File: src/rtl/seven_segment_scan_driver.sv
// Four-digit multiplexed seven-segment scan driver with per-frame snapshot of value/enable/DP.
// Optional macro SEVEN_SEGMENT_LEADING_ZERO_BLANK_EN blanks leading zero digits (3..1).
module seven_segment_scan_driver #(
    parameter int SCAN_SCALER_BITS = 16
) (
    input  logic        systemClock,
    input  logic        resetButtonN,
    input  logic [15:0] value,
    input  logic [3:0]  digitEnable,
    input  logic [3:0]  decimalPoints,
    output logic [3:0]  anodes,
    output logic [6:0]  segments,
    output logic        decimalPoint,
    output logic        frameStart
);

    localparam logic [SCAN_SCALER_BITS-1:0] PRESCALER_ONE  = {{(SCAN_SCALER_BITS-1){1'b0}}, 1'b1};
    localparam logic [SCAN_SCALER_BITS-1:0] PRESCALER_ZERO = {SCAN_SCALER_BITS{1'b0}};

    // Active-low {g,f,e,d,c,b,a} pattern for one hex nibble.
    function automatic logic [6:0] hexDecode(input logic [3:0] nibble);
        logic [6:0] seg;
        case (nibble)
            4'h0:    seg = 7'h40;
            4'h1:    seg = 7'h79;
            4'h2:    seg = 7'h24;
            4'h3:    seg = 7'h30;
            4'h4:    seg = 7'h19;
            4'h5:    seg = 7'h12;
            4'h6:    seg = 7'h02;
            4'h7:    seg = 7'h78;
            4'h8:    seg = 7'h00;
            4'h9:    seg = 7'h10;
            4'hA:    seg = 7'h08;
            4'hB:    seg = 7'h03;
            4'hC:    seg = 7'h46;
            4'hD:    seg = 7'h21;
            4'hE:    seg = 7'h06;
            4'hF:    seg = 7'h0E;
            default: seg = 7'h7F;
        endcase
        return seg;
    endfunction

    logic [SCAN_SCALER_BITS-1:0] prescaler_r;
    logic [1:0]  digitIndex_r;
    logic [15:0] valueShadow_r;
    logic [3:0]  enableShadow_r;
    logic [3:0]  dpShadow_r;
    logic [3:0]  anodes_r;
    logic [6:0]  segments_r;
    logic        decimalPoint_r;
    logic        frameStart_r;

    logic        tick_s;
    logic        frameEnd_s;
    logic [3:0]  nibble_s;
    logic        leadingBlank_s;
    logic        digitLit_s;
    logic [3:0]  anodesNext_s;
    logic [6:0]  segmentsNext_s;
    logic        decimalPointNext_s;

    assign tick_s     = &prescaler_r;
    assign frameEnd_s = tick_s && (digitIndex_r == 2'd3);

    // Select the shadow nibble for the digit currently being scanned.
    always_comb begin
        nibble_s = 4'h0;
        case (digitIndex_r)
            2'd0:    nibble_s = valueShadow_r[3:0];
            2'd1:    nibble_s = valueShadow_r[7:4];
            2'd2:    nibble_s = valueShadow_r[11:8];
            2'd3:    nibble_s = valueShadow_r[15:12];
            default: nibble_s = 4'h0;
        endcase
    end

`ifdef SEVEN_SEGMENT_LEADING_ZERO_BLANK_EN
    logic [3:0] zeroFromTop_s;

    // zeroFromTop_s[k] is set when every shadow nibble from k up to 3 is zero; digit 0 is exempt.
    always_comb begin
        zeroFromTop_s    = 4'b0000;
        zeroFromTop_s[3] = (valueShadow_r[15:12] == 4'h0);
        zeroFromTop_s[2] = zeroFromTop_s[3] && (valueShadow_r[11:8] == 4'h0);
        zeroFromTop_s[1] = zeroFromTop_s[2] && (valueShadow_r[7:4] == 4'h0);
        zeroFromTop_s[0] = 1'b0;
    end

    assign leadingBlank_s = zeroFromTop_s[digitIndex_r];
`else
    assign leadingBlank_s = 1'b0;
`endif

    assign digitLit_s = enableShadow_r[digitIndex_r] && !leadingBlank_s;

    // Next-cycle display drive for the scanned digit; a dark digit releases every line.
    always_comb begin
        anodesNext_s       = 4'b1111;
        segmentsNext_s     = 7'b1111111;
        decimalPointNext_s = 1'b1;
        if (digitLit_s) begin
            anodesNext_s       = ~(4'b0001 << digitIndex_r);
            segmentsNext_s     = hexDecode(nibble_s);
            decimalPointNext_s = ~dpShadow_r[digitIndex_r];
        end else begin
            anodesNext_s       = 4'b1111;
            segmentsNext_s     = 7'b1111111;
            decimalPointNext_s = 1'b1;
        end
    end

    // Scan timing and frame snapshot; inputs are only observed at the end of digit 3's slot.
    always_ff @(posedge systemClock) begin
        if (!resetButtonN) begin
            prescaler_r    <= PRESCALER_ZERO;
            digitIndex_r   <= 2'd0;
            valueShadow_r  <= 16'h0000;
            enableShadow_r <= 4'h0;
            dpShadow_r     <= 4'h0;
        end else begin
            prescaler_r <= prescaler_r + PRESCALER_ONE;
            if (tick_s) begin
                digitIndex_r <= digitIndex_r + 2'd1;
            end else begin
                digitIndex_r <= digitIndex_r;
            end
            if (frameEnd_s) begin
                valueShadow_r  <= value;
                enableShadow_r <= digitEnable;
                dpShadow_r     <= decimalPoints;
            end else begin
                valueShadow_r  <= valueShadow_r;
                enableShadow_r <= enableShadow_r;
                dpShadow_r     <= dpShadow_r;
            end
        end
    end

    // Output registers, one clock behind the scan state they reflect.
    always_ff @(posedge systemClock) begin
        if (!resetButtonN) begin
            anodes_r       <= 4'b1111;
            segments_r     <= 7'b1111111;
            decimalPoint_r <= 1'b1;
            frameStart_r   <= 1'b0;
        end else begin
            anodes_r       <= anodesNext_s;
            segments_r     <= segmentsNext_s;
            decimalPoint_r <= decimalPointNext_s;
            frameStart_r   <= frameEnd_s;
        end
    end

    assign anodes       = anodes_r;
    assign segments     = segments_r;
    assign decimalPoint = decimalPoint_r;
    assign frameStart   = frameStart_r;

endmodule
File: config.mk
export PLATFORM = asap7
export DESIGN_NAME = seven_segment_scan_driver
export DESIGN_NICKNAME = d
export VERILOG_FILES = /design/src/rtl/seven_segment_scan_driver.sv
export SDC_FILE = /design/constraint.sdc
export NUM_CORES = 1
export LEC_CHECK = 0
export BUFFER_PORTS_ARGS = -buffer_cell BUFx4_ASAP7_75t_R
export CELL_PAD_IN_SITES_DETAIL_PLACEMENT = 0
export CELL_PAD_IN_SITES_GLOBAL_PLACEMENT = 1
export CORE_ASPECT_RATIO = 1.1
export CORE_MARGIN = 2
export CORE_UTILIZATION = 45
export CORNER = TC
export CTS_BUF_LIST = BUFx4_ASAP7_75t_R BUFx8_ASAP7_75t_R BUFx16f_ASAP7_75t_R
export DETAILED_ROUTE_END_ITERATION = 8
export MAX_ROUTING_LAYER = M5
export PLACE_DENSITY = 0.86
export SKIP_LAST_GASP = 1
export SLEW_MARGIN = 25
export SYNTH_ARGS = -nofsm -noshare
export SYNTH_HDL_FRONTEND = slang
export SYNTH_SLANG_ARGS = --single-unit
File: constraint.sdc
# times in ps, capacitances in fF
create_clock -name systemClock -period 370 [get_ports systemClock]
set_clock_uncertainty 5 [all_clocks]
set_input_delay 18.5 -clock systemClock [delete_from_list [all_inputs] [get_ports systemClock]]
set_output_delay 18.5 -clock systemClock [all_outputs]
set_load 1 [all_outputs]
==> results of run 1 <==
## cell type report
cell class	instances	area (um^2)	share of cell area, %
timing repair buffer	92	7.888	17.73
inverter	41	1.793	4.031
clock buffer	6	0.6124	1.377
tap	66	1.925	4.326
multi-input combinational	141	16.15	36.32
clock inverter	1	0.07290	0.1639
sequential	55	16.04	36.05
## critical path, cell delays in order (launching register included)
cell	delay [ps]
DFFHQNx1	67
OR5x1	53
OR4x1	54
OR5x1	67
NOR2x2	48
AO22x1	40
## sequential cells by signal, summed over array words and instances (netlist names)
register,flops
prescaler_r,16
valueShadow_r,16
segments,7
anodes,4
dpShadow_r,4
enableShadow_r,4
digitIndex_r,2
decimalPoint,1
frameStart,1
## final timing paths
kind / to / slack (ps) / cells past startpoint
max: valueShadow_r[3]$_SDFFE_PN0P_ / 18 / 5
min: digitIndex_r[1]$_SDFFE_PN0P_ / 12 / 3
max reg2reg: valueShadow_r[3]$_SDFFE_PN0P_ / 18 / 5
min reg2reg: dpShadow_r[1]$_SDFFE_PN0P_ / 57 / 2
## per-stage QoR
stage	utilization, %	hold WS [ps]	setup WS [ps]	instances
after floorplan	-	22.11	32.24	248
after global placement	54.29	46.61	24.95	346
after detailed placement	54.29	46.77	21.23	346
after CTS	60.04	10.31	19.21	402
after global routing	60.04	10.14	4.240	402
final	60.04	11.66	18.08	402
## routing by layer
metal,vias up,wire length [um]
M7,-,0
M6,0,0
M5,0,25
M4,19,60
M3,97,260
M2,1175,237
M1,1021,-
## power groups by stage
stage,clock (mW),combinational (mW),sequential (mW)
after floorplan,0,0.00504,0.184
after global placement,0,0.0116,0.184
after detailed placement,0,0.0116,0.184
after CTS,0.0842,0.0200,0.176
after global routing,0.0899,0.0212,0.176
final,0.0830,0.0203,0.176
## repair_timing
item,4_1_cts,5_1_grt
hold buffers,49,0
endpoints found under the setup margin,0,0
gates resized for setup,0,0
hold endpoints to repair,40,0
## cells by family (layout without fill, tap and decap cells)
logic type      count (synthesis)  after routing  share of synthesized area, %
compound gates                 52             52                         21.66
xor+xnor                        5              5                         2.287
fa+ha+maj                       1              1                        0.3742
buf+inv                        52            140                         8.191
flops                          55             55                         45.74
simple gates                   83             83                         21.75
## cells in the mapped netlist (all sizes together)
master | count | area (um^2)
XOR2 | 4 | 0.6415
OA211 | 8 | 0.9331
AO21 | 2 | 0.1750
OA21 | 1 | 0.1021
AOI22 | 1 | 0.1458
BUF | 11 | 1.079
AND2 | 19 | 1.720
AOI211 | 1 | 0.1750
OR4 | 6 | 0.6124
MAJ | 1 | 0.1312
AND4 | 5 | 0.5103
DFFHQN | 55 | 16.04
INV | 41 | 1.793
AO221 | 2 | 0.2916
OAI21 | 6 | 0.6998
AO211 | 7 | 1.633
AO22 | 24 | 3.441
OR3 | 10 | 0.8748
XNOR2 | 1 | 0.1604
NAND2 | 17 | 1.487
OR5 | 3 | 0.3499
AND3 | 16 | 1.400
NOR2 | 3 | 0.3208
OR2 | 4 | 0.3499
==> results.yml, run 1 <==
global_routing:
  grtUsageTotal_pct: 5.974
  first_global_vias: 2264
  gr-usage-m3_pct: 8.499
  grt_start_max_net_pins: 26
  use_m2_pct: 9.974
  grtUsagem4_pct: 2.256
  grt-busiest-layer: "M2"
  grt_remaining_overflow: 0
  grt_pass1_wl_mm: 1.015
detailed_routing:
  finalWirelength_um: 584
  avgViaCountPerCell: 5.751
  routedWlPerCell_um: 1.453
  vias: 2312
  drc_errors: 0
  first_iter_violations: 81
  drt_pass1_iterations: 2
  ant_nets: 0
floorplan:
  die-area_um2: 164.6
  row_count: 33
  io_pins: 39
  dieHeight_um: 13.26
  dieWidth_um: 12.42
  initial_core_util_pct: 47.32
  core_area_um2: 74.10
setup_path:
  critPathRequiredTime_ps: 411
  end_kind: "flop"
  cp-startpoint: "prescaler_r[10]$_SDFF_PN0_"
  cp.arrival_ps: 393
  rr_startpoint: "prescaler_r[10]$_SDFF_PN0_"
  path_class: "flop to flop"
  path_max_fanout: 25
  start_kind: "flop"
clocking:
  cts_tree: "done"
  post-cts-setup-buffer-count: 0
  clk_pin_slew_worst_paths_ps: 29
  clkSinkCount: 55
  clock_path_buffers: 2
  htreeDepth: 2
  clock_latency_ps: 59
  cts-buffers-inserted: 5
  cts-root-buf: "BUFx4"
power:
  ir_drop_mv: 2.094
  comb_power_share_pct: 7.2
  power_switching_uw: 59.28
  power.total_uw: 279.7
  leakage_nw: 43.76
  p_sw_share_pct: 21.19
  p_per_area_nw_per_um2: 6288
  p_int_uw: 220.4
  power_frac_seq_pct: 63.1
  clkPwrFrac_pct: 29.7
logic_synthesis:
  yosysSeqAreaShare_pct: 45.74
  yosys_warnings: 1
  ys_ff_latch: 55
  synth.avg_cell_area_um2: 0.1414
  synth_area_um2: 35.07
  syn_nets: 274
  synthCells: 248
  yosys.cell_types.count: 30
placed_design:
  place_congestion: 0.5752
  dpl_cell_area_um2: 40.23
  hpwlAfterDp_um: 412.5
  portBuffers: 38
sta:
  fmax_mhz: 2842
  fin_crit_ps: 351.9
  rsz0062_at_grt: "false"
  finalHoldViolCount: 0
  tns_ps: 0
  finalCritPeriodShare_pct: 95.11
  slew-limit-headroom_pct: 69.25
  timing.final.max_slew_violations: 0
  worst_pin_slew_ps: 98.40
  setup_viol: 0
cells_and_area:
  nets: 362
  fillerInstances: 352
  layout_common_cells: "DFFHQNx1 (55), BUFx2 (49), BUFx4 (44), INVx1 (41), AO22x2 (20)"
  synthToLayoutAreaGrowth_pct: 26.86
  drive_above_1_share_pct: 49.11
  fin_area_um2: 44.48
  final_common_cell: "DFFHQNx1"
  n_antenna_cell: 0
job:
  cap_violations: 0
hold_path:
  hp-start: "resetButtonN"
  hp-class: "input port to flop"
status:
  status: "complete, no violations"
(Power assumes the default switching activity.)
==> inputs of run 2 (changes only) <==
- ABC_AREA: unset -> 1
- PLACE_DENSITY: 0.86 -> 0.85
- SKIP_LAST_GASP: 1 -> unset
- clock period: 370 -> 360 ps (I/O delays scaled with it)
==> run 2 against run 1 <==
Die area grew 17%. Synthesized cell count up 33%. Critical path depth is 2 higher. Largest cell class unchanged.
==> results.yml, run 2 <==
detailed_routing:
  routedWlPerCell_um: 1.481
  m2_length_um: 298
  first_iter_violations: 36
  avgViaCountPerCell: 5.700
  vias: 2759
  finalWirelength_um: 717
  dr_wl_m3_um: 339
  ant_nets: 0
  wl_m4_um: 32
  drc_errors: 0
  drt_pass1_iterations: 3
cells_and_area:
  layout_common_cells: "DFFHQNx1 (55), INVx1 (54), BUFx4 (43), BUFx2 (39), OAI21x1 (33)"
  fin_area_um2: 52.98
  fillerInstances: 495
  synthToLayoutAreaGrowth_pct: 20.33
  drive_above_1_share_pct: 31.22
  nets: 435
  final_common_cell: "DFFHQNx1"
  n_antenna_cell: 0
  instances_no_fill: 484
  utilization_pct: 56.77
logic_synthesis:
  syn_nets: 356
  synth_common_cells: "DFFHQNx1 (55), INVx1 (54), OAI21x1 (33)"
  async_flop_share_pct: 0
  yosys.area.top_type_share_pct: 36.42
  synth_top_area_cell: "DFFHQNx1"
  synth_top_cells_by_area: "DFFHQNx1 (36%), NAND3x1 (9.1%), OAI21x1 (8.7%)"
  ys_ff_latch: 55
  yosys_warnings: 1
  synth.avg_cell_area_um2: 0.1334
  synthCells: 330
  synthFlopType: "DFFHQNx1"
  yosys.cell_types.count: 30
  synth_area_um2: 44.03
  yosysSeqAreaShare_pct: 36.42
  yosysMostFrequentCell: "DFFHQNx1"
setup_path:
  critPathTopFamily: "simple AND/OR/NAND/NOR gates"
  start_kind: "flop"
  path_max_fanout: 11
  crit_path_top_delay_cell: "DFFHQNx1"
  crit_path_cell_trace: "NOR2x2 > NAND3x2 > NOR3x2 > NAND3x2 > BUFx3 > OAI21x1 > AOI21x1"
  cp.arrival_ps: 340
  end_kind: "flop"
  critPathMaxStageDelay_ps: 71
  crit_buf_inv: 1
  cp_common_cell: "NAND3x2"
  critPathRequiredTime_ps: 400
  path_class: "flop to flop"
clocking:
  cts-buffers-inserted: 5
  htreeDepth: 2
  cts_tree: "done"
  clock_latency_ps: 59
  clock_path_buffers: 2
  cts-root-buf: "BUFx4"
  clk_pin_slew_worst_paths_ps: 31
  clkSinkCount: 55
power:
  leakage_nw: 47.50
  ir_drop_mv: 2.676
  p_per_area_nw_per_um2: 5498
  power.total_uw: 291.3
sta:
  slew-limit-headroom_pct: 65.63
  finalCritPeriodShare_pct: 83.26
  rsz0062_at_grt: "false"
  timing.final.max_slew_violations: 0
  worst_pin_slew_ps: 110.0
  hold_slack_ps: 0.8413
  fmax_mhz: 3336
  setup_viol: 0
  tns_ps: 0
  setup_slack_ps: 60.27
  fin_crit_ps: 299.7
  finalHoldViolCount: 0
global_routing:
  grtUsagem4_pct: 1.543
  grt_start_max_net_pins: 25
  grt-busiest-layer: "M2"
  grt_pass1_wl_mm: 1.214
  grtUsageTotal_pct: 6.038
  gr-usage-m3_pct: 8.726
  use_m2_pct: 10.30
  first_global_vias: 2744
  grt_remaining_overflow: 0
floorplan:
  die-area_um2: 193.1
  core_area_um2: 93.33
  initial_core_util_pct: 47.18
  dieWidth_um: 13.43
  io_pins: 39
  dieHeight_um: 14.37
  row_count: 37
placed_design:
  hpwlAfterDp_um: 554.1
  place_congestion: 0.5914
  dp.cells: 437
  place_ws_ps: 59.32
  dpl_cell_area_um2: 49.40
  portBuffers: 38
status:
  status: "complete, no violations"
hold_path:
  hp-class: "input port to flop"
job:
  cap_violations: 0
[run 2: layout make-up]
type	count	area (um^2)	share of cell area [%]
multi-input cells	198	23.49	44.33
flip-flops and latches	55	16.04	30.27
repair buffers	88	7.742	14.61
inverters	61	2.814	5.311
well taps	74	2.158	4.073
clock buffers	5	0.5103	0.9631
clock inverters	3	0.2333	0.4403
[run 2: cells by family (layout without fill, tap and decap cells)]
logic type             Yosys count  count (layout)  share of synthesized area (%)
flip-flops                      55              55                          36.42
XOR/XNOR                         2               2                         0.7285
buffers and inverters           77             157                          10.23
AO/OA/AOI/OAI                   89              89                          23.51
AND/OR/NAND/NOR                107             107                          29.11
[run 2: path summary, 6_finish.rpt]
check / slack (ps) / cells past startpoint / start / to
max: 60 / 7 / prescaler_r[0]$_SDFF_PN0_ / valueShadow_r[0]$_SDFFE_PN0P_
min: 0.8 / 4 / value[3] / valueShadow_r[3]$_SDFFE_PN0P_
max reg2reg: 60 / 7 / prescaler_r[0]$_SDFF_PN0_ / valueShadow_r[0]$_SDFFE_PN0P_
min reg2reg: 48 / 1 / prescaler_r[15]$_SDFF_PN0_ / prescaler_r[15]$_SDFF_PN0_
[run 2: worst register-to-register path: stages (launching register included)]
cell,delay [ps]
DFFHQNx1,71
NOR2x2,31
NAND3x2,35
NOR3x2,28
NAND3x2,38
BUFx3,46
OAI21x1,17
AOI21x1,15
[run 2: power by group]
part / internal, mW / switching [mW]
registers: 0.180 / 0.000971
logic: 0.0134 / 0.00888
clock network: 0.0292 / 0.0589
total: 0.222 / 0.0688
[run 2: what timing repair did]
item | in CTS | in global routing
setup buffers | 0 | 0
endpoints found under the hold margin | 34 | 4
gates resized for setup | 0 | 0
hold buffers | 35 | 4
[run 2: metal layers]
metal / share of wire, % / vias up
M1: - / 1214
M2: 42 / 1448
M3: 47 / 72
M4: 4.5 / 25
M5: 6.3 / 0
M6: 0 / 0
M7: 0 / -
==> inputs of run 3 (changes only) <==
- CORE_UTILIZATION: 45 -> 42
- PLACE_DENSITY: 0.85 -> 0.83
- clock period: 360 -> 251 ps (I/O delays scaled with it)
==> run 3 against run 2 <==
The run now ends with negative setup slack unresolved. Cell area increased by 13%. Via count up 10%. Register-to-register slack worse by 70 ps. Critical path depth increased by 2. Combinational power up 69%. Critical path type unchanged. Critical endpoint is now segments[3]$_SDFF_PN1_. Largest cell class unchanged.
==> results.yml, run 3 (synthesized netlist as in run 2, its figures left out) <==
status:
  status: "finished with violations"
  violations: "negative setup slack"
power:
  leakage_nw: 62.14
  ir_drop_mv: 2.847
  p_per_area_nw_per_um2: 7410
  power.total_uw: 443.7
cells_and_area:
  synthToLayoutAreaGrowth_pct: 35.99
  layout_common_cells: "DFFHQNx1 (55), INVx1 (53), BUFx2 (51), BUFx3 (45), BUFx4 (43)"
  drive_above_1_share_pct: 41.91
  nets: 496
  instances_no_fill: 548
  final_common_cell: "DFFHQNx1"
  n_antenna_cell: 0
  fin_area_um2: 59.88
global_routing:
  grt_pass1_wl_mm: 1.329
  grt_remaining_overflow: 0
  first_global_vias: 2992
  grt_start_max_net_pins: 25
  grtUsageTotal_pct: 6.427
clocking:
  clock_latency_ps: 60
  clk_pin_slew_worst_paths_ps: 30
  cts-buffers-inserted: 5
  cts-root-buf: "BUFx4"
  cts_tree: "done"
  clock_path_buffers: 2
  htreeDepth: 2
  clkSinkCount: 55
sta:
  fin_crit_ps: 260.6
  setup_viol: 13
  hold_slack_ps: 11.68
  fmax_mhz: 3837
  worst_pin_slew_ps: 103.1
  slew-limit-headroom_pct: 67.78
  finalCritPeriodShare_pct: 103.8
  setup_slack_ps: -9.611
  timing.final.max_slew_violations: 0
  rsz0062_at_grt: "true"
  finalHoldViolCount: 0
detailed_routing:
  ant_nets: 0
  first_iter_violations: 27
  finalWirelength_um: 791
  routedWlPerCell_um: 1.443
  vias: 3039
  drc_errors: 0
  drt_pass1_iterations: 4
  avgViaCountPerCell: 5.546
floorplan:
  core_area_um2: 101.8
  dieHeight_um: 14.74
  io_pins: 39
  die-area_um2: 202.8
  dieWidth_um: 13.76
  initial_core_util_pct: 43.26
  row_count: 39
placed_design:
  hpwlAfterDp_um: 587.7
  place_ws_ps: -14.69
  dpl_cell_area_um2: 53.03
  portBuffers: 38
  place_congestion: 0.6115
  dp.cells: 473
setup_path:
  rr_startpoint: "digitIndex_r[0]$_SDFFE_PN0P_"
  crit_buf_inv: 3
  critPathRequiredTime_ps: 293
  crit_path_top_delay_cell: "DFFHQNx1"
  worstRegToRegCells: 9
  end_kind: "flop"
  regToRegSetupSlack_ps: -10
  cp.arrival_ps: 303
  cp_common_cell: "OAI21x1"
  start_kind: "flop"
  crit_path_cell_trace: "BUFx6f > NAND2x2 > NOR2x1 > INVx1 > OAI21x1 > BUFx3 > NOR3x1 > OAI21x1 > NAND3x1"
  critPathMaxStageDelay_ps: 62
  critPathTopFamily: "buffers and inverters"
  path_class: "flop to flop"
  path_max_fanout: 9
  r2r_end: "segments[3]$_SDFF_PN1_"
hold_path:
  hp-class: "input port to flop"
  hp-start: "decimalPoints[2]"
  hold_end: "dpShadow_r[2]$_SDFFE_PN0P_"
  holdPathStages: 5
job:
  cap_violations: 0
## run 3: cell types whose count changed in the layout (fill, tap and decap cells not counted), moves of 2 or more
cell / before / now
BUFx3: 10 / 45
BUFx6f: 1 / 14
BUFx2: 39 / 51
NOR2x1: 23 / 19
NOR2x2: 5 / 9
INVx2: 5 / 2
NAND2x1: 24 / 21
NAND2x2: 3 / 6
INVx3: 4 / 6
## run 3: report_power, final
part,total (mW),internal (mW),switching [mW]
combinational,0.0376,0.0231,0.0145
sequential,0.259,0.258,0.00112
clock,0.147,0.0650,0.0817
total,0.444,0.346,0.0974
## run 3: worst min-delay path, stage by stage
cell and delay (ps):
BUFx2 15, BUFx4 24, BUFx2 19, NAND3x1 14, AOI21x1 9
## run 3: per-stage QoR
stage                     util (%)  setup TNS (ps)
after floorplan                  -          -274.2
after global placement       52.10          -50.05
after detailed placement     52.10          -105.7
after CTS                    57.67          -74.02
after global routing         58.83          -359.2
final                        58.83          -49.30
## run 3: worst max-delay path by stage
stage,cells after the start,end,startpoint,slack (ps)
after floorplan,7,dpShadow_r[0]$_SDFFE_PN0P_,prescaler_r[0]$_SDFF_PN0_,-12
after detailed placement,8,segments[3]$_SDFF_PN1_,digitIndex_r[0]$_SDFFE_PN0P_,-15
after global routing,8,segments[0]$_SDFF_PN1_,digitIndex_r[0]$_SDFFE_PN0P_,-23
final,9,segments[3]$_SDFF_PN1_,digitIndex_r[0]$_SDFFE_PN0P_,-10
after CTS,9,segments[3]$_SDFF_PN1_,digitIndex_r[0]$_SDFFE_PN0P_,-10
after global placement,8,segments[3]$_SDFF_PN1_,digitIndex_r[0]$_SDFFE_PN0P_,-10
## run 3: timing repair
action                     4_1_cts  5_1_grt
setup endpoints to repair       26       38
hold endpoints to repair        34        0
cloned                           2        2
setup buffers                    7        6
hold buffers                    51        0
resized for setup                9       15
pin swaps                        6        8
## run 3: final cells by class
type | instances | area (um^2)
Fill cell | 485 | 41.90
Timing Repair Buffer | 149 | 13.69
Inverter | 61 | 2.887
Clock buffer | 6 | 0.8311
Tap cell | 78 | 2.274
Sequential cell | 55 | 16.04
Multi-Input combinational cell | 198 | 24.09
Clock inverter | 1 | 0.07290
## run 3: metal layers
metal / global-route usage [%] / routed length, um
M4: 1.399 / 29
M6: - / 0
M7: - / 0
M2: 10.14 / 306
M5: 1.975 / 40
M3: 10.41 / 414
